==> config.mk <==
export PLATFORM = ihp-sg13g2
export DESIGN_NAME = counter_modulo4_sequencer
export DESIGN_NICKNAME = d
export VERILOG_FILES = /design/src/rtl/counter_modulo4_sequencer.sv
export SDC_FILE = /design/constraint.sdc
export NUM_CORES = 1
export LEC_CHECK = 0
export BUFFER_PORTS_ARGS = -buffer_cell sg13g2_buf_1
export CAP_MARGIN = 20
export CORE_MARGIN = 25
export CORE_UTILIZATION = 55
export CTS_CLUSTER_DIAMETER = 40
export DETAILED_ROUTE_END_ITERATION = 16
export PLACE_DENSITY = 0.78
export SETUP_SLACK_MARGIN = 0.2
export SLEW_MARGIN = 20
export SYNTH_ARGS = -nofsm -noshare
export SYNTH_HDL_FRONTEND = slang
export SYNTH_SLANG_ARGS = --single-unit
==> constraint.sdc <==
create_clock -name clockpulse -period 3.4 [get_ports clockpulse]
set_input_delay 0.51 -clock clockpulse [delete_from_list [all_inputs] [get_ports clockpulse]]
set_output_delay 0.51 -clock clockpulse [all_outputs]
set_load 0.05 [all_outputs]
==> src/rtl/counter_modulo4_sequencer.sv <==
// Sequencer for an external asynchronous modulo-4 ripple counter: optional clear phase,
// a programmed burst of fixed-rate pulses, and a settled-output check after every pulse.
module counter_modulo4_sequencer #(
    parameter int HALF_PERIOD  = 2,
    parameter int CLEAR_CYCLES = 2
) (
    input  logic       clockpulse,
    input  logic       clear,
    input  logic       start,
    input  logic       clear_first,
    input  logic [7:0] pulse_count,
    input  logic [1:0] counter_q,
    output logic       cnt_cp,
    output logic       cnt_clr_,
    output logic       busy,
    output logic       done,
    output logic [7:0] pulses_sent,
    output logic [6:0] wrap_count,
    output logic       error
);
    localparam int MAX_LEN = (HALF_PERIOD > CLEAR_CYCLES) ? HALF_PERIOD : CLEAR_CYCLES;
    localparam int TW      = (MAX_LEN > 1) ? $clog2(MAX_LEN) : 1;
    localparam logic [TW-1:0] HALF_LOAD  = TW'(HALF_PERIOD - 1);
    localparam logic [TW-1:0] CLEAR_LOAD = TW'(CLEAR_CYCLES - 1);

    typedef enum logic [2:0] {
        S_IDLE,
        S_CLEAR,
        S_PULSE_HI,
        S_PULSE_LO,
        S_DONE
    } state_t;

    state_t        state_reg;
    logic [TW-1:0] timer_reg;
    logic [7:0]    count_reg;
    logic [1:0]    exp_reg;
    logic          cnt_cp_reg;
    logic          cnt_clr_reg;
    logic          busy_reg;
    logic          done_reg;
    logic [7:0]    pulses_reg;
    logic [6:0]    wrap_reg;
    logic          error_reg;

    // Values taken on entry to PULSE_HI; from IDLE the run starts at the sampled counter value.
    logic [1:0] step_base;
    logic [1:0] exp_step_next;
    logic [6:0] wrap_step_next;
    logic [7:0] pulses_step_next;

    always_comb begin
        step_base        = (state_reg == S_IDLE) ? counter_q : exp_reg;
        exp_step_next    = step_base + 2'd1;
        wrap_step_next   = ((state_reg == S_IDLE) ? 7'd0 : wrap_reg)
                           + {6'd0, (step_base == 2'd3)};
        pulses_step_next = ((state_reg == S_IDLE) ? 8'd0 : pulses_reg) + 8'd1;
    end

    always_ff @(posedge clockpulse) begin
        if (clear) begin
            state_reg   <= S_IDLE;
            timer_reg   <= '0;
            count_reg   <= '0;
            exp_reg     <= '0;
            cnt_cp_reg  <= 1'b0;
            cnt_clr_reg <= 1'b0;
            busy_reg    <= 1'b0;
            done_reg    <= 1'b0;
            pulses_reg  <= '0;
            wrap_reg    <= '0;
            error_reg   <= 1'b0;
        end else begin
            done_reg <= 1'b0;
            unique case (state_reg)
                S_IDLE: begin
                    cnt_cp_reg  <= 1'b0;
                    cnt_clr_reg <= 1'b1;
                    busy_reg    <= 1'b0;
                    if (start) begin
                        count_reg  <= pulse_count;
                        pulses_reg <= '0;
                        wrap_reg   <= '0;
                        error_reg  <= 1'b0;
                        busy_reg   <= 1'b1;
                        if (clear_first) begin
                            exp_reg     <= 2'd0;
                            cnt_clr_reg <= 1'b0;
                            timer_reg   <= CLEAR_LOAD;
                            state_reg   <= S_CLEAR;
                        end else if (pulse_count != 8'd0) begin
                            exp_reg    <= exp_step_next;
                            wrap_reg   <= wrap_step_next;
                            pulses_reg <= pulses_step_next;
                            cnt_cp_reg <= 1'b1;
                            timer_reg  <= HALF_LOAD;
                            state_reg  <= S_PULSE_HI;
                        end else begin
                            exp_reg   <= counter_q;
                            busy_reg  <= 1'b0;
                            done_reg  <= 1'b1;
                            state_reg <= S_DONE;
                        end
                    end
                end

                S_CLEAR: begin
                    if (timer_reg == '0) begin
                        cnt_clr_reg <= 1'b1;
                        if (count_reg != 8'd0) begin
                            exp_reg    <= exp_step_next;
                            wrap_reg   <= wrap_step_next;
                            pulses_reg <= pulses_step_next;
                            cnt_cp_reg <= 1'b1;
                            timer_reg  <= HALF_LOAD;
                            state_reg  <= S_PULSE_HI;
                        end else begin
                            busy_reg  <= 1'b0;
                            done_reg  <= 1'b1;
                            state_reg <= S_DONE;
                        end
                    end else begin
                        timer_reg <= timer_reg - 1'b1;
                    end
                end

                S_PULSE_HI: begin
                    if (timer_reg == '0) begin
                        cnt_cp_reg <= 1'b0;
                        timer_reg  <= HALF_LOAD;
                        state_reg  <= S_PULSE_LO;
                    end else begin
                        timer_reg <= timer_reg - 1'b1;
                    end
                end

                S_PULSE_LO: begin
                    if (timer_reg == '0) begin
                        // The counter has had a full low half-period to settle; a miss is recorded, not fatal.
                        if (counter_q != exp_reg) begin
                            error_reg <= 1'b1;
                        end
                        if (pulses_reg < count_reg) begin
                            exp_reg    <= exp_step_next;
                            wrap_reg   <= wrap_step_next;
                            pulses_reg <= pulses_step_next;
                            cnt_cp_reg <= 1'b1;
                            timer_reg  <= HALF_LOAD;
                            state_reg  <= S_PULSE_HI;
                        end else begin
                            busy_reg  <= 1'b0;
                            done_reg  <= 1'b1;
                            state_reg <= S_DONE;
                        end
                    end else begin
                        timer_reg <= timer_reg - 1'b1;
                    end
                end

                S_DONE: begin
                    state_reg <= S_IDLE;
                end

                default: begin
                    state_reg <= S_IDLE;
                end
            endcase
        end
    end

    assign cnt_cp      = cnt_cp_reg;
    assign cnt_clr_    = cnt_clr_reg;
    assign busy        = busy_reg;
    assign done        = done_reg;
    assign pulses_sent = pulses_reg;
    assign wrap_count  = wrap_reg;
    assign error       = error_reg;

endmodule

==> ihp-sg13g2_excerpts/config.mk <==
# Excerpt of ihp-sg13g2/config.mk
# The design's config.mk overrides what is set with ?=.
export DONT_USE_CELLS += \
sg13g2_lgcp_1 \
sg13g2_sighold \
sg13g2_slgcp_1 \
sg13g2_dfrbp_2
export IO_PLACER_V ?= Metal2
export IO_PLACER_H ?= Metal3
export CORE_MARGIN ?= 17.5
export PLACE_DENSITY ?= 0.65
export MIN_ROUTING_LAYER    ?= Metal2
export MAX_ROUTING_LAYER    ?= Metal5
==> ihp-sg13g2_excerpts/tech.lef <==
# Excerpt of ihp-sg13g2/lef/sg13g2_tech.lef
LAYER Metal2
  TYPE ROUTING ;
  DIRECTION VERTICAL ;
  PITCH 0.48 ;
  WIDTH 0.20 ;
END Metal2
LAYER Metal3
  TYPE ROUTING ;
  DIRECTION HORIZONTAL ;
  PITCH 0.42 ;
  WIDTH 0.20 ;
END Metal3
LAYER Metal4
  TYPE ROUTING ;
  DIRECTION VERTICAL ;
  PITCH 0.48 ;
  WIDTH 0.20 ;
END Metal4
LAYER Metal5
  TYPE ROUTING ;
  DIRECTION HORIZONTAL ;
  PITCH 0.42 ;
  WIDTH 0.20 ;
END Metal5
# Excerpt of ihp-sg13g2/lef/sg13g2_stdcell.lef
SITE CoreSite
  CLASS CORE ;
  SIZE 0.48 BY 3.78 ;
END CoreSite
==> ihp-sg13g2_excerpts/setRC.tcl <==
# Excerpt of ihp-sg13g2/setRC.tcl
# kohm/um and pF/um, for estimates until the routed wires are extracted.
set_layer_rc -layer Metal2 -resistance 2.53519E-03 -capacitance 1.69121E-04
set_layer_rc -layer Metal3 -resistance 1.54329E-03 -capacitance 1.82832E-04
set_layer_rc -layer Metal4 -resistance 6.31424E-04 -capacitance 1.66454E-04
set_layer_rc -layer Metal5 -resistance 6.84051E-04 -capacitance 8.57431E-05
set_wire_rc -signal -resistance 2.07259E-03 -capacitance 1.73072E-04
set_wire_rc -clock -resistance 2.48603E-03 -capacitance 1.44812E-04
==> ihp-sg13g2_excerpts/cells.lib <==
/* An excerpt, not the whole library; the values are those that the flow read. Cells: for some kinds
   of gate, the type with the most instances after synthesis of run 1. It also covers part of the
   worst setup path after synthesis of run 1. Delay tables are given for some arcs of that path, cut
   to the rows and columns near its slews and loads. Of an arc's conditions, only those that set its
   delay on the path are kept. Further tables are examples, with their first few index points only.
   Other cells, attributes and tables are omitted. */
/* ihp-sg13g2/lib/sg13g2_stdcell_typ_1p20V_25C.lib */
library (sg13g2_stdcell_typ_1p20V_25C) {
  delay_model : table_lookup;
  capacitive_load_unit (1,pf);
  leakage_power_unit : "1pW";
  time_unit : "1ns";
  voltage_unit : "1V";
  nom_temperature : 25;
  nom_voltage : 1.2;
  operating_conditions (sg13g2_stdcell_typ_1p20V_25C) {
    process : 1;
    temperature : 25;
    voltage : 1.2;
  }
  lu_table_template (TIMING_DELAY_7x7ds1) {
    variable_1 : input_net_transition;
    variable_2 : total_output_net_capacitance;
  }
  power_lut_template (passive_POWER_7x1ds1) {
    variable_1 : input_transition_time;
  }
  cell (sg13g2_a21oi_1) {
    area : 9.072;
    cell_leakage_power : 114.477;
    pin (Y) {
      direction : "output";
      function : "!((A1*A2)+B1)";
      max_capacitance : 0.3;
    }
    pin (A1) {
      direction : "input";
      capacitance : 0.00301392;
      rise_capacitance : 0.00298592;
      fall_capacitance : 0.00304192;
    }
    pin (A2) {
      direction : "input";
      capacitance : 0.00304949;
      rise_capacitance : 0.00309582;
      fall_capacitance : 0.00300316;
    }
    pin (B1) {
      direction : "input";
      capacitance : 0.00287829;
      rise_capacitance : 0.0029488;
      fall_capacitance : 0.00280779;
    }
  }
  cell (sg13g2_a221oi_1) {
    area : 14.5152;
    pin (Y) {
      direction : "output";
      function : "!((A1*A2)+(B1*B2)+C1)";
      max_capacitance : 0.3;
      timing () {
        related_pin : "C1";
        timing_sense : negative_unate;
        timing_type : combinational;
        when : "(!A1 * !A2 * B1 * !B2)";
        cell_fall (TIMING_DELAY_7x7ds1) {
          index_1 ("0.0186, 0.0966");
          index_2 ("0.001, 0.0234");
          values ( \
            "0.0251661, 0.0766591", \
            "0.0502462, 0.123242" \
          );
        }
      }
    }
    pin (A1) {
      direction : "input";
      capacitance : 0.00296655;
      rise_capacitance : 0.00294125;
      fall_capacitance : 0.00299185;
    }
    pin (A2) {
      direction : "input";
      capacitance : 0.00300247;
      rise_capacitance : 0.00305076;
      fall_capacitance : 0.00295419;
    }
    pin (B1) {
      direction : "input";
      capacitance : 0.00292453;
      rise_capacitance : 0.00291621;
      fall_capacitance : 0.00293285;
    }
    pin (B2) {
      direction : "input";
      capacitance : 0.00302059;
      rise_capacitance : 0.00308525;
      fall_capacitance : 0.00295594;
    }
    pin (C1) {
      direction : "input";
      capacitance : 0.0028559;
      rise_capacitance : 0.00293337;
      fall_capacitance : 0.00277843;
    }
  }
  cell (sg13g2_buf_8) {
    area : 23.5872;
    pin (X) {
      direction : "output";
      function : "A";
      max_capacitance : 2.4;
      timing () {
        related_pin : "A";
        timing_sense : positive_unate;
        timing_type : combinational;
        cell_fall (TIMING_DELAY_7x7ds1) {
          index_1 ("0.0186, 0.0966");
          index_2 ("0.001, 0.1872, 0.312");
          values ( \
            "0.0630408, 0.128584, 0.164302", \
            "0.100198, 0.166951, 0.202729" \
          );
        }
      }
    }
    pin (A) {
      direction : "input";
      capacitance : 0.00856578;
      rise_capacitance : 0.00870885;
      fall_capacitance : 0.00842272;
    }
  }
  cell (sg13g2_dfrbpq_1) {
    area : 48.9888;
    cell_leakage_power : 510.516;
    pin (Q) {
      direction : "output";
      function : "IQ";
      max_capacitance : 0.3;
      timing () {
        related_pin : "CLK";
        timing_sense : non_unate;
        timing_type : rising_edge;
        cell_rise (TIMING_DELAY_7x7ds1) {
          index_1 ("0.0186, 0.0966, 0.174");
          index_2 ("0.0648, 0.108");
          values ( \
            "0.336742, 0.456284", \
            "0.374646, 0.494267", \
            "0.400172, 0.519756" \
          );
        }
      }
    }
    pin (CLK) {
      direction : "input";
      capacitance : 0.00276968;
      rise_capacitance : 0.00296935;
      fall_capacitance : 0.00253673;
      internal_power () {
        rise_power (passive_POWER_7x1ds1) {
          index_1 ("0.0186, 0.0966, 0.174");
          values ( \
            "0.0110468, 0.0106605, 0.0106869" \
          );
        }
      }
    }
    pin (D) {
      direction : "input";
      capacitance : 0.00141962;
      rise_capacitance : 0.00140953;
      fall_capacitance : 0.00142972;
    }
    pin (RESET_B) {
      direction : "input";
      capacitance : 0.00508666;
      rise_capacitance : 0.00509659;
      fall_capacitance : 0.00507838;
    }
    ff (IQ,IQN) {
      clear : "RESET_B'";
      clocked_on : "CLK";
      next_state : "D";
    }
  }
  cell (sg13g2_nand2_1) {
    area : 7.2576;
    cell_leakage_power : 81.2456;
    pin (Y) {
      direction : "output";
      function : "!(A*B)";
      max_capacitance : 0.3;
    }
    pin (A) {
      direction : "input";
      capacitance : 0.00288593;
      rise_capacitance : 0.00292764;
      fall_capacitance : 0.00284422;
    }
    pin (B) {
      direction : "input";
      capacitance : 0.00297812;
      rise_capacitance : 0.00309603;
      fall_capacitance : 0.0028602;
    }
  }
  cell (sg13g2_o21ai_1) {
    area : 9.072;
    cell_leakage_power : 126.64;
    pin (Y) {
      direction : "output";
      function : "!((A1+A2)*B1)";
      max_capacitance : 0.3;
    }
    pin (A1) {
      direction : "input";
      capacitance : 0.00337155;
      rise_capacitance : 0.00346418;
      fall_capacitance : 0.00327892;
    }
    pin (A2) {
      direction : "input";
      capacitance : 0.0033406;
      rise_capacitance : 0.00352754;
      fall_capacitance : 0.00315366;
    }
    pin (B1) {
      direction : "input";
      capacitance : 0.00320963;
      rise_capacitance : 0.00329962;
      fall_capacitance : 0.00311964;
    }
  }
  cell (sg13g2_or3_1) {
    area : 12.7008;
    pin (X) {
      direction : "output";
      function : "(A+B+C)";
      max_capacitance : 0.3;
      timing () {
        related_pin : "A";
        timing_sense : positive_unate;
        timing_type : combinational;
        cell_rise (TIMING_DELAY_7x7ds1) {
          index_1 ("0.174, 0.3294");
          index_2 ("0.001, 0.0234");
          values ( \
            "0.133239, 0.202366", \
            "0.174046, 0.245745" \
          );
        }
      }
    }
    pin (A) {
      direction : "input";
      capacitance : 0.00259423;
      rise_capacitance : 0.00260481;
      fall_capacitance : 0.00258366;
    }
    pin (B) {
      direction : "input";
      capacitance : 0.00252763;
      rise_capacitance : 0.00256438;
      fall_capacitance : 0.00249088;
    }
    pin (C) {
      direction : "input";
      capacitance : 0.00240308;
      rise_capacitance : 0.00249939;
      fall_capacitance : 0.00230678;
    }
  }
  cell (sg13g2_xor2_1) {
    area : 14.5152;
    pin (X) {
      direction : "output";
      function : "(A^B)";
      max_capacitance : 0.3;
      timing () {
        related_pin : "B";
        timing_sense : positive_unate;
        timing_type : combinational;
        when : "!A";
        cell_rise (TIMING_DELAY_7x7ds1) {
          index_1 ("0.174, 0.3294");
          index_2 ("0.001, 0.0234");
          values ( \
            "0.127468, 0.258204", \
            "0.158904, 0.289961" \
          );
        }
      }
    }
    pin (A) {
      direction : "input";
      capacitance : 0.00574527;
      rise_capacitance : 0.00581365;
      fall_capacitance : 0.00567688;
    }
    pin (B) {
      direction : "input";
      capacitance : 0.00513561;
      rise_capacitance : 0.00521677;
      fall_capacitance : 0.00505445;
    }
  }
}
; Yosys cells after proc, flatten, opt, wreduce, memory -nomap -nowiden
; Index checks and enable logic that the tools add are counted.
[word_totals]
regBits = 34
latch_bits = 0
mem_bits_rw = 0
rom_bits = 0
inputBits = 14
out_inout_bits = 20
elab_cells = 123
memories = 0
[classes]
add_sub_neg = 4
multipliers = 0
n_div = 0
order_cmp = 1
eq_ne = 15
shifts = 0
n_mux = 77
n_bitwise = 0
n_reduce_logical = 15
[ops]
columns = op, count
row1 = two-way mux 8 bit, 8
row2 = two-way mux 7 bit, 8
row3 = two-way mux 1 bit, 35
row4 = two-way mux 3 bit, 8
row5 = case mux 8 bit (3 select lines), 1
row6 = case mux 7 bit (3 select lines), 1
row7 = != test 2 bit (second input constant), 9
row8 = two-way mux 2 bit, 8
row9 = nonzero test 8 bit, 2
row10 = case mux 3 bit (4 select lines), 1
row11 = AND reduction 6 bit, 2
row12 = adder 8 x 1 -> 8 bit (second input constant), 1
row13 = less-than comparator 8 bit, 1
row14 = case mux 1 bit (4 select lines), 2
row15 = AND reduction 4 bit, 2
row16 = adder 7 x 1 -> 7 bit, 1
row17 = == test 3 x 2 -> 1 bit (second input constant), 2
row18 = case mux 1 bit (3 select lines), 2
row19 = case mux 2 bit (3 select lines), 1
row20 = AND reduction 5 bit, 1
row21 = case mux 1 bit (2 select lines), 2
row22 = AND reduction 2 bit, 2
row23 = nonzero test 2 bit, 2
row24 = nonzero test 4 bit, 1
row25 = 9 further kinds, 9

; Longest topological paths before layout
; Gate-level depths: netlist of run 1.
[depth]
word_depth = 8
mapped_depth = 9
ltp_nobuf = 6

; Least setup slack after synthesis of run 1
; OpenSTA, ideal clock, no wires.
[synth_path]
path_kind = flip-flop to flip-flop
from = register pulses_reg[2], in the netlist pulses_sent[2]
to = register wrap_reg[0], in the netlist wrap_count[0]
setup_ps = 118
arrival_ps = 1389
required_time_ps = 3282
slack_ps = 1893
path_stages_with_launch = 10
path_buffers = 3
synth_period_minus_slack_ps = 1507
cell_sequence = dfrbpq_1 xor2_1 a221oi_1 a221oi_1 or3_1 buf_8 nand3_1 buf_4 buf_8 mux2_1
[synth_via]
elab_chain_len = 3
[synth_rtl]
columns = item, line_no
row1 = from (decl), 42  ; logic [7:0] pulses_reg;
row2 = from (signal assigned), 94  ; pulses_reg <= pulses_step_next;
row3 = from (signal assigned), 113  ; pulses_reg <= pulses_step_next;
row4 = from (signal assigned), 146  ; pulses_reg <= pulses_step_next;
row5 = less-than comparator 8 bit, 143  ; if (pulses_reg < count_reg) begin
row6 = != test 2 bit (no line), n/a
row7 = AND reduction 6 bit (no line), n/a
row8 = to (signal assigned), 93  ; wrap_reg <= wrap_step_next;
row9 = to (signal assigned), 112  ; wrap_reg <= wrap_step_next;
row10 = to (signal assigned), 145  ; wrap_reg <= wrap_step_next;
row11 = to (decl), 43  ; logic [6:0] wrap_reg;
; Every way passes these cells.
; A chain may end at the register's enable or synchronous reset.

; Final worst setup path of run 1
[layout_path]
from = register pulses_reg[2], in the netlist pulses_sent[2]
to = register exp_reg[1]
[layout_via]
elab_chain_len = 3
[layout_rtl]
columns = item, line_no
row1 = less-than comparator 8 bit, 143
row2 = != test 2 bit (no line), n/a
row3 = AND reduction 6 bit (no line), n/a
row4 = to (signal assigned), 99  ; exp_reg <= counter_q;
row5 = to (signal assigned), 111  ; exp_reg <= exp_step_next;
row6 = to (signal assigned), 144  ; exp_reg <= exp_step_next;
row7 = to (decl), 37  ; logic [1:0] exp_reg;
; Every way passes these cells.

; The excerpt's cells in the synthesized netlist of run 1
[synth_cell_usage]
columns = cell, count, total_area_um2
row1 = dfrbpq_1, 34, 1665.6
row2 = nand2_1, 33, 239.5
row3 = o21ai_1, 28, 254.0
row4 = a21oi_1, 19, 172.4
row5 = a221oi_1, 9, 130.6
row6 = or3_1, 9, 114.3
row7 = buf_8, 2, 47.2
row8 = xor2_1, 2, 29.0
row9 = other types (27), 160, 1578.3
row10 = total, 296, 4231.0

; Slew, load and delay along the worst setup path after synthesis of run 1
; OpenSTA, ideal clock, no wires.
[synth_path_start]
path_kind = flip-flop to flip-flop
launch_clock_arrival_ns = 0.0000
[synth_arcs]
columns = cell, arc, edges, input_slew_ns, fanout, load_cap_pF, cell_delay_ns, t_out_ns
row1 = dfrbpq_1, CLK -> Q, rise -> rise, 0.0000, 7, 0.0704, 0.3434, 0.3434
row2 = xor2_1, B -> X, rise -> rise, 0.2917, 1, 0.0029, 0.1626, 0.5059
row3 = a221oi_1, C1 -> Y, rise -> fall, 0.0723, 1, 0.0029, 0.0482, 0.5541
row4 = a221oi_1, B1 -> Y, fall -> rise, 0.0733, 4, 0.0125, 0.2181, 0.7722
row5 = or3_1, A -> X, rise -> rise, 0.2233, 1, 0.0087, 0.1703, 0.9424
row6 = buf_8, A -> X, rise -> rise, 0.0520, 6, 0.0176, 0.0786, 1.0210
row7 = nand3_1, A -> Y, rise -> fall, 0.0239, 1, 0.0036, 0.0612, 1.0823
row8 = buf_4, A -> X, fall -> fall, 0.0758, 4, 0.0234, 0.1056, 1.1879
row9 = buf_8, A -> X, fall -> fall, 0.0344, 10, 0.0295, 0.0806, 1.2685
row10 = mux2_1, S -> X, fall -> rise, 0.0271, 1, 0.0014, 0.1205, 1.3890
[synth_capture]
arrival_ns = 1.3890
required_time_ns = 3.2820
slack_ns = 1.8930

==> impl_results.md, run 1 <==
* RSZ-0062 raised after global routing: no
* Placed Area at 0.00465 sq mm
* Area fraction of the dominant cell type after synthesis at 0.394
* Final Hold Fails at 0
* Setup CP Type: reg2reg
* CTS root buffer: buf_4
* Part of the cycle the worst path needs at 0.541
* LEAKAGE at 166 nW
* Final HPWL DP at 6680 um
* Setup bufs post-CTS at 0
* Status: finished clean
* Pwr/cell area at 234 mW/mm^2
* Post-synth cell types at 35
* Most common cell in the synthesized netlist: dfrbpq_1
* CP max FO at 7
* Syn. warnings at 1
* Pin count of the biggest net entering global routing at 9
* Hold Path Origin: cnt_cp
* I/O pin count at 34
* Port Buf Inserts at 33
* Chip Height at 138 um
* Avg Inst Size Synth at 14.3 sq um
* Crit. End Element: flip-flop
* Initial DRC count at 142
* CP Launch Point: pulses_sent[2]
* Initial Utilization at 0.586
* Htree depth at 3
* Layout cell share with drive strength beyond 1 at 0.0529
* Sequential area share after synthesis at 0.394
* Pins over their fanout limit at 0
* R2R Path End: exp_reg[1]
* P&R area growth vs syn at 13.8%
* Post-route cell area at 0.00482 sq mm
* Clk Latency, worst-skew pair at 0.22 ns
* Maxcap violations at 0
* Sink Count at 34
* CTS Hold Bufs at 0
* Syn Inst Count at 296
* DRC Markers at 0
* GR Overflow Total at 0
* Reg-to-reg slack, setup at 1.56 ns
* # placed instances at 363
* Leading area contributor after synthesis: dfrbpq_1
* Fin Setup TNS at 0 ns
* Clock transition at path regs at 0.04 ns
* Vias in the first global route at 2293
* Top cells by count, synth: dfrbpq_1, nand2_1, o21ai_1, a21oi_1, nor2_1
* Peak VDD IR at 3.46 mV
* Cts bufs inserted at 9
* Cell Count, Final, Fillers Out at 378
* TAP cells at 0
* Post-CTS Resized at 0
* First-pass GRT wire length at 14000 um
* Die X at 138 um
* Per-cell routed wire length at 22.5 um
* GR Util All Layers at 0.0630
* Post-route ant nets at 0
* Fmax at 0.544 GHz
* Die area at 0.0190 sq mm
* Critical path data arrival time at 1.94 ns
* Critical path endpoint: exp_reg[1]
* Worst setup SP type: flip-flop
* N_diodes at 0
* TritonCTS clock tree: built
* DR pass1 iterations at 4
* Initial antenna violation count at 0
* RR Startpoint: pulses_sent[2]
* Fin Clk Skew at 0.00656 ns
* Largest cells by area after synthesis: dfrbpq_1, o21ai_1, nand2_1, a21oi_1, nand4_1
* Shortest period the worst path allows at 1.84 ns
* Req. time, crit path at 3.50 ns
* Core area at 0.00722 sq mm
* Clk buf depth at 2
* Vias at 2307
* Layout net count at 388
* Final Max Tran Viols at 0
* Worst-Margin Slew at 0.426 ns
* Row cnt at 22
* Synthesized area at 0.00423 sq mm
* GPL Wtd Cong at 0.495
* Reg2Reg Depth at 8
* Setup violators final at 0
* Routed WL at 8520 um
* Count of state elements after synthesis at 34
* Ys flop type: dfrbpq_1
* Relative slew slack at 0.830
* Vias per cell at 6.10
* Hold Crit Class: reg2reg
==> cell type report <==
class | count | area, sq um
inverters | 15 | 81.6
flip-flops and latches | 34 | 1670
fillers | 388 | 2410
repair buffers | 51 | 370
clock inverters | 6 | 32.7
multi-input cells | 229 | 2290
tie cells | 34 | 247
clock buffers | 9 | 131
==> cell usage in the layout, fill, tap and decap left out <==
cell type	netlist	routed
nand2_1	33	33
nor4_2	1	1
a22oi_1	6	6
nand2b_1	8	8
or3_1	9	9
buf_1	9	51
mux2_2	3	3
xor2_1	2	2
a21o_1	9	9
dfrbpq_1	34	34
and2_1	5	5
or2_1	2	2
o21ai_1	28	28
nor2b_1	16	16
a21oi_1	19	19
or4_2	1	1
a221oi_1	9	9
nand3_1	6	6
buf_4	4	9
mux2_1	2	2
nand4_1	14	14
nor2b_2	2	2
nor4_1	10	10
tiehi	1	34
nand3b_1	2	2
nand2_2	2	2
nor3_1	14	14
nor2_1	19	19
inv_1	15	21
nor3_2	1	1
or2_2	1	1
xnor2_1	4	4
or4_1	1	1
==> kinds of logic after synthesis <==
kind of cell | count (synthesis) | share of synthesized area
other cells | 1 | 0.00172
simple gates | 147 | 0.323
compound gates | 71 | 0.174
xor+xnor | 6 | 0.0206
buf+inv | 32 | 0.0639
flops | 34 | 0.394
mux | 5 | 0.0227
==> routing by layer <==
metal	up-vias	global-route usage	wire [um]
Metal1	1203	-	-
Metal2	1027	0.159	4200
Metal3	75	0.0999	3870
Metal4	2	0	430
Metal5	-	0	23
==> worst max-delay path: stages, from the launching register on <==
cell and delay (ns):
dfrbpq_1 0.28, xor2_1 0.14, a221oi_1 0.05, a221oi_1 0.28
or3_1 0.25, nand3_1 0.23, buf_1 0.19, buf_1 0.15
mux2_2 0.16
==> report_power, final <==
group | internal (mW) | switching, mW
clock | 0.102 | 0.0988
sequential | 0.594 | 0.0280
combinational | 0.106 | 0.195
==> how the worst min path moves through the flow <==
stage                    to  depth (start not counted)  slack (ns)
2_1_floorplan  count_reg[0]                          2        0.29
3_3_place_gp         cnt_cp                          2        0.30
3_5_place_dp         cnt_cp                          2        0.30
4_1_cts              cnt_cp                          2        0.31
5_1_grt              cnt_cp                          2        0.33
6_report             cnt_cp                          2        0.31
==> stage by stage <==
stage	util	setup slack, ns	hold WS, ns	total power [mW]
floorplan	-	1.89	0.287	0.865
global placement	0.644	1.54	0.297	0.922
detailed placement	0.644	1.55	0.298	0.925
CTS	0.666	1.60	0.311	1.13
global route	0.666	1.44	0.333	1.19
finish	0.666	1.56	0.309	1.12
Note: power is estimated with default switching activity, not from simulation.
==> run 2: changes to the inputs <==
clock period = 1.7 ns   (was 3.4 ns; I/O delays follow)
==> impl_results.md, run 2 (synthesis gave the netlist of run 1 again) <==
* WHS Endpoint: count_reg[4] (was cnt_cp)
* Hold Crit Class: in2reg (was reg2reg)
* Port Buf Inserts at 33 (unchanged)
* Fmax at 0.693 GHz (was 0.544 GHz)
* I/O pin count at 34 (unchanged)
* GR Util All Layers at 0.0655 (was 0.0630)
* Most frequent cells in the layout: buf_1, tiehi, nand2_1, dfrbpq_1, o21ai_1 (was buf_1, dfrbpq_1, tiehi)
* N_diodes at 0 (unchanged)
* Most common cell type on the critical path: o21ai_1
* Peak VDD IR at 4.01 mV (was 3.46 mV)
* Layout net count at 399 (was 388)
* Hold Path Cell Cnt at 3 (was 2)
* Row cnt at 22 (unchanged)
* Htree depth at 3 (unchanged)
* # placed instances at 369 (was 363)
* TritonCTS clock tree: built (unchanged)
* Pins over their fanout limit at 0 (unchanged)
* Part of the cycle the worst path needs at 0.849 (was 0.541)
* Reg2Reg Depth at 7 (was 8)
* Tot Pwr at 2.30 mW (was 1.12 mW)
* Initial Utilization at 0.586 (unchanged)
* Delay of the slowest critical-path stage at 0.24 ns (was 0.28 ns)
* CTS Hold Bufs at 0 (unchanged)
* RSZ-0062 raised after global routing: no (unchanged)
* Layout fillers at 386 (was 388)
* Hold Path Origin: pulse_count[4] (was cnt_cp)
* Routed WL at 9080 um (was 8520 um)
* Clk buf depth at 2 (unchanged)
* Worst setup SP type: flip-flop (unchanged)
* Die area at 0.0190 sq mm (unchanged)
* CP max FO at 7 (unchanged)
* Pwr/cell area at 465 mW/mm^2 (was 234 mW/mm^2)
* GPL Wtd Cong at 0.492 (was 0.495)
* Cts bufs inserted at 9 (unchanged)
* Maxcap violations at 0 (unchanged)
* Per-cell routed wire length at 23.3 um (was 22.5 um)
* Final Hold Fails at 0 (unchanged)
* Initial DRC count at 231 (was 142)
* Initial antenna violation count at 0 (unchanged)
* Shortest period the worst path allows at 1.44 ns (was 1.84 ns)
* Chip Height at 138 um (unchanged)
* CP Cell Sequence: buf_1, inv_1, nor2_2, o21ai_1, nor4_1, nand4_1, o21ai_1 (was xor2_1, a221oi_1, a221oi_1, or3_1, nand3_1, buf_1, buf_1, mux2_2)
* Fin Setup TNS at 0 ns (unchanged)
* Setup CP Type: reg2reg (unchanged)
* RR Startpoint: state_reg[0] (was pulses_sent[2])
* Cell Count, Final, Fillers Out at 389 (was 378)
* Relative slew slack at 0.873 (was 0.830)
* R2R Path End: pulses_sent[2] (was exp_reg[1])
* Pin count of the biggest net entering global routing at 9 (unchanged)
* Vias in the first global route at 2357 (was 2293)
* GR Overflow Total at 0 (unchanged)
* Sink Count at 34 (unchanged)
* Setup violators final at 0 (unchanged)
* Clock transition at path regs at 0.04 ns (about the same)
* Core area at 0.00722 sq mm (unchanged)
* Reg-to-reg slack, setup at 0.26 ns (was 1.56 ns)
* P&R area growth vs syn at 16.8% (was 13.8%)
* First-pass GRT wire length at 14400 um (was 14000 um)
* Layout cell share with drive strength beyond 1 at 0.0771 (was 0.0529)
* LEAKAGE at 159 nW (was 166 nW)
* Critical path data arrival time at 1.54 ns (was 1.94 ns)
* CP max stage cell: dfrbpq_1 (unchanged)
* DR pass1 iterations at 4 (unchanged)
* Die X at 138 um (unchanged)
* Vias per cell at 6.28 (was 6.10)
* Req. time, crit path at 1.80 ns (was 3.50 ns)
* Fin Clk Skew at 0.00470 ns (was 0.00656 ns)
* Final Util at 0.684 (was 0.666)
* Hold slack final at 0.208 ns (was 0.309 ns)
* Worst-Margin Slew at 0.319 ns (was 0.426 ns)
* Crit. End Element: flip-flop (unchanged)
* CTS root buffer: buf_4 (unchanged)
* Final Max Tran Viols at 0 (unchanged)
* Status: finished clean (unchanged)
* Vias at 2442 (was 2307)
* DRC Markers at 0 (unchanged)
* Post-route ant nets at 0 (unchanged)
* Commonest non-fill, non-tap cell in the layout: buf_1 (unchanged)
* TAP cells at 0 (unchanged)
* Clk Latency, worst-skew pair at 0.23 ns (was 0.22 ns)
* Final HPWL DP at 7030 um (was 6680 um)
## run 2: power by group
| group | internal (mW) | switching, mW | total [mW] |
|---|---|---|---|
| Combinational | 0.242 | 0.399 | 0.641 |
| Sequential | 1.19 | 0.0615 | 1.25 |
| Clock | 0.204 | 0.200 | 0.405 |
## run 2: metrics by stage
step | area [sq um] | worst slack [ns]
after detailed placement | 4710 | 0.198
after floorplan | 4470 | 0.211
after global placement | 4710 | 0.232
after CTS | 4870 | 0.206
after global routing | 4940 | 0.162
final | 4940 | 0.257
## run 2: metal layers
| layer | GRT usage | routed length (um) | vias to the layer above |
|---|---|---|---|
| Metal3 | 0.0942 | 3920 | 130 |
| Metal1 | - | - | 1228 |
| Metal4 | 0.00329 | 732 | 3 |
| Metal5 | 0 | 21 | - |
| Metal2 | 0.174 | 4410 | 1081 |
## run 2: cell type report
| class | instances | area [sq um] | share of cell area |
|---|---|---|---|
| Clock inverter | 6 | 32.7 | 0.00661 |
| Clock buffer | 9 | 131 | 0.0264 |
| Multi-Input combinational cell | 229 | 2300 | 0.466 |
| Timing Repair Buffer | 62 | 477 | 0.0966 |
| Tie cell | 34 | 247 | 0.0499 |
| Sequential cell | 34 | 1670 | 0.337 |
| Inverter | 15 | 83.5 | 0.0169 |
## run 2: critical path, delay by kind of cell (launching register included)
family | cells | cell delay, ns
flops | 1 | 0.24
buf+inv | 2 | 0.30
simple gates | 3 | 0.55
compound gates | 2 | 0.23
## run 2: how the worst max path moves through the flow
stage                   startpoint              to  cells past startpoint
floorplan           pulses_sent[1]   wrap_count[0]                      9
global placement    pulse_count[4]   wrap_count[1]                      8
detailed placement  pulse_count[4]   wrap_count[3]                      8
CTS                 pulses_sent[5]   wrap_count[3]                      7
global route          state_reg[0]  pulses_sent[2]                      7
finish                state_reg[0]  pulses_sent[2]                      7
## run 2: what timing repair did
item	4_1_cts	5_1_grt
setup buffers	0	5
resized for setup	0	5
endpoints found under the setup margin	0	18
==> run 3: changes to the inputs <==
CORE_UTILIZATION = 53   (was 55)
clock period = 1.3 ns   (was 1.7 ns; I/O delays follow)
==> impl_results.md, run 3 (synthesis gave the netlist of run 1 again) <==
* Most frequent cells in the layout: buf_1, tiehi, nand2_1 (was buf_1, tiehi, nand2_1, dfrbpq_1, o21ai_1)
* Clock transition at path regs at 0.04 ns (about the same)
* Layout fillers at 390 (was 386)
* Pwr/cell area at 581 mW/mm^2 (was 465 mW/mm^2)
* Worst setup SP type: flip-flop (unchanged)
* DP Worst Slack at -0.0896 ns (was 0.198 ns)
* Final Hold Fails at 0 (unchanged)
* Sink Count at 34 (unchanged)
* CP max FO at 8 (was 7)
* Fmax at 0.723 GHz (was 0.693 GHz)
* WHS Endpoint: count_reg[7] (was count_reg[4])
* Vias at 2617 (was 2442)
* Layout cell share with drive strength beyond 1 at 0.135 (was 0.0771)
* Pins over their fanout limit at 0 (unchanged)
* I/O pin count at 34 (unchanged)
* Failing checks: setup timing
* Fin Setup TNS at -0.969 ns (was 0 ns)
* TAP cells at 0 (unchanged)
* Req. time, crit path at 1.41 ns (was 1.80 ns)
* Htree depth at 3 (unchanged)
* Worst-Margin Slew at 0.273 ns (was 0.319 ns)
* Layout net count at 460 (was 399)
* CP max stage cell: a221oi_1 (was dfrbpq_1)
* Reg2Reg Depth at 8 (was 7)
* Commonest non-fill, non-tap cell in the layout: buf_1 (unchanged)
* TritonCTS clock tree: built (unchanged)
* Part of the cycle the worst path needs at 1.06 (was 0.849)
* First-pass GRT wire length at 15400 um (was 14400 um)
* Shortest period the worst path allows at 1.38 ns (was 1.44 ns)
* Vias per cell at 5.80 (was 6.28)
* CTS Hold Bufs at 0 (unchanged)
* Post-route ant nets at 0 (unchanged)
* Crit. End Element: flip-flop (unchanged)
* Hold Crit Class: in2reg (unchanged)
* Die area at 0.0194 sq mm (was 0.0190 sq mm)
* P&R area growth vs syn at 30.5% (was 16.8%)
* Most common cell type on the critical path: a221oi_1 (was o21ai_1)
* Relative slew slack at 0.891 (was 0.873)
* Final HPWL DP at 7460 um (was 7030 um)
* Die X at 139 um (was 138 um)
* Post-route cell area at 0.00552 sq mm (was 0.00494 sq mm)
* RSZ-0062 raised after global routing: yes (was no)
* Vias in the first global route at 2578 (was 2357)
* Tot Pwr at 3.21 mW (was 2.30 mW)
* # placed instances at 412 (was 369)
* CP Cell Sequence: xor2_1, a221oi_1, a221oi_1, buf_1, a221oi_1, buf_4, o21ai_1, a21o_1 (was buf_1, inv_1, nor2_2, o21ai_1, nor4_1, nand4_1, o21ai_1)
* N_diodes at 0 (unchanged)
* Per-cell routed wire length at 21.1 um (was 23.3 um)
* Clk buf depth at 2 (unchanged)
* GR Overflow Total at 0 (unchanged)
* DRC Markers at 0 (unchanged)
* DR pass1 iterations at 4 (unchanged)
* Core area at 0.00772 sq mm (was 0.00722 sq mm)
* Setup ws final at -0.0837 ns (was 0.257 ns)
* Setup CP Type: reg2reg (unchanged)
* Setup violators final at 18 (was 0)
* Final Max Tran Viols at 0 (unchanged)
* Port Buf Inserts at 33 (unchanged)
* Initial Utilization at 0.548 (was 0.586)
* Hold Path Cell Cnt at 3 (unchanged)
* Critical path data arrival time at 1.49 ns (was 1.54 ns)
* GPL Wtd Cong at 0.482 (was 0.492)
* Cts bufs inserted at 9 (unchanged)
* Hold Path Origin: pulse_count[7] (was pulse_count[4])
* R2R Path End: pulses_sent[6] (was pulses_sent[2])
* Cell Count, Final, Fillers Out at 451 (was 389)
* Chip Height at 139 um (was 138 um)
* Status: finished with violations (was finished clean)
* Peak VDD IR at 5.46 mV (was 4.01 mV)
* RR Startpoint: count_reg[2] (was state_reg[0])
* LEAKAGE at 163 nW (was 159 nW)
* Routed WL at 9520 um (was 9080 um)
* Initial DRC count at 195 (was 231)
* Final Util at 0.715 (was 0.684)
* Maxcap violations at 0 (unchanged)
* Initial antenna violation count at 0 (unchanged)
* Hold slack final at 0.171 ns (was 0.208 ns)
* Pin count of the biggest net entering global routing at 9 (unchanged)
* Row cnt at 23 (was 22)
* Reg-to-reg slack, setup at -0.08 ns (was 0.26 ns)
* Placed Area at 0.00509 sq mm (was 0.00471 sq mm)
* Fin Clk Skew at 0.00747 ns (was 0.00470 ns)
* GR Util All Layers at 0.0686 (was 0.0655)
* Delay of the slowest critical-path stage at 0.21 ns (was 0.24 ns)
* Clk Latency, worst-skew pair at 0.23 ns (about the same)
* CTS root buffer: buf_4 (unchanged)
run 3: changes by cell type in the layout (fill, tap and decap cells not counted), sizes merged:
cell and change:
buf +62
run 3: worst max path at each step:
stage / cells past startpoint / to / slack, ns / from
after detailed placement: 7 / exp_reg[0] / -0.09 / count_reg[2]
after global routing: 8 / pulses_sent[6] / -0.18 / count_reg[3]
final: 8 / pulses_sent[6] / -0.08 / count_reg[2]
after floorplan: 9 / wrap_count[0] / -0.09 / pulses_sent[2]
after CTS: 7 / exp_reg[0] / -0.03 / pulses_sent[2]
after global placement: 7 / pulses_sent[0] / -0.06 / count_reg[2]
run 3: what timing repair did:
| item | CTS | global route |
|---|---|---|
| gates resized for setup | 8 | 16 |
| pin swaps | 13 | 8 |
| setup buffers | 12 | 11 |
| setup endpoints to repair | 31 | 33 |
run 3: power breakdown:
part           internal, mW  switching, mW  total [mW]
logic                 0.453          0.604        1.06
clock network         0.276          0.257       0.533
registers              1.56         0.0536        1.62
run 3: per-layer routing:
layer / up-vias / routed length (um) / GRT usage
Metal4: 4 / 509 / 0.00187
Metal1: 1360 / - / -
Metal5: - / 48 / 0
Metal3: 83 / 4030 / 0.104
Metal2: 1170 / 4930 / 0.176
run 3: critical path: cells and delay by family (launching register included):
| kind | cells | cell delay, ns |
|---|---|---|
| xor+xnor | 1 | 0.11 |
| flops | 1 | 0.20 |
| compound gates | 5 | 0.66 |
| buf+inv | 2 | 0.30 |
run 3: final cells by class:
cell class              count  area [sq um]  area share
clock buffers              10           138      0.0250
clock inverters             6          32.7     0.00592
inverters                  15          88.9      0.0161
multi-input cells         229          2330       0.422
flip-flops and latches     34          1690       0.306
tie cells                  34           247      0.0447
repair buffers            123           992       0.180
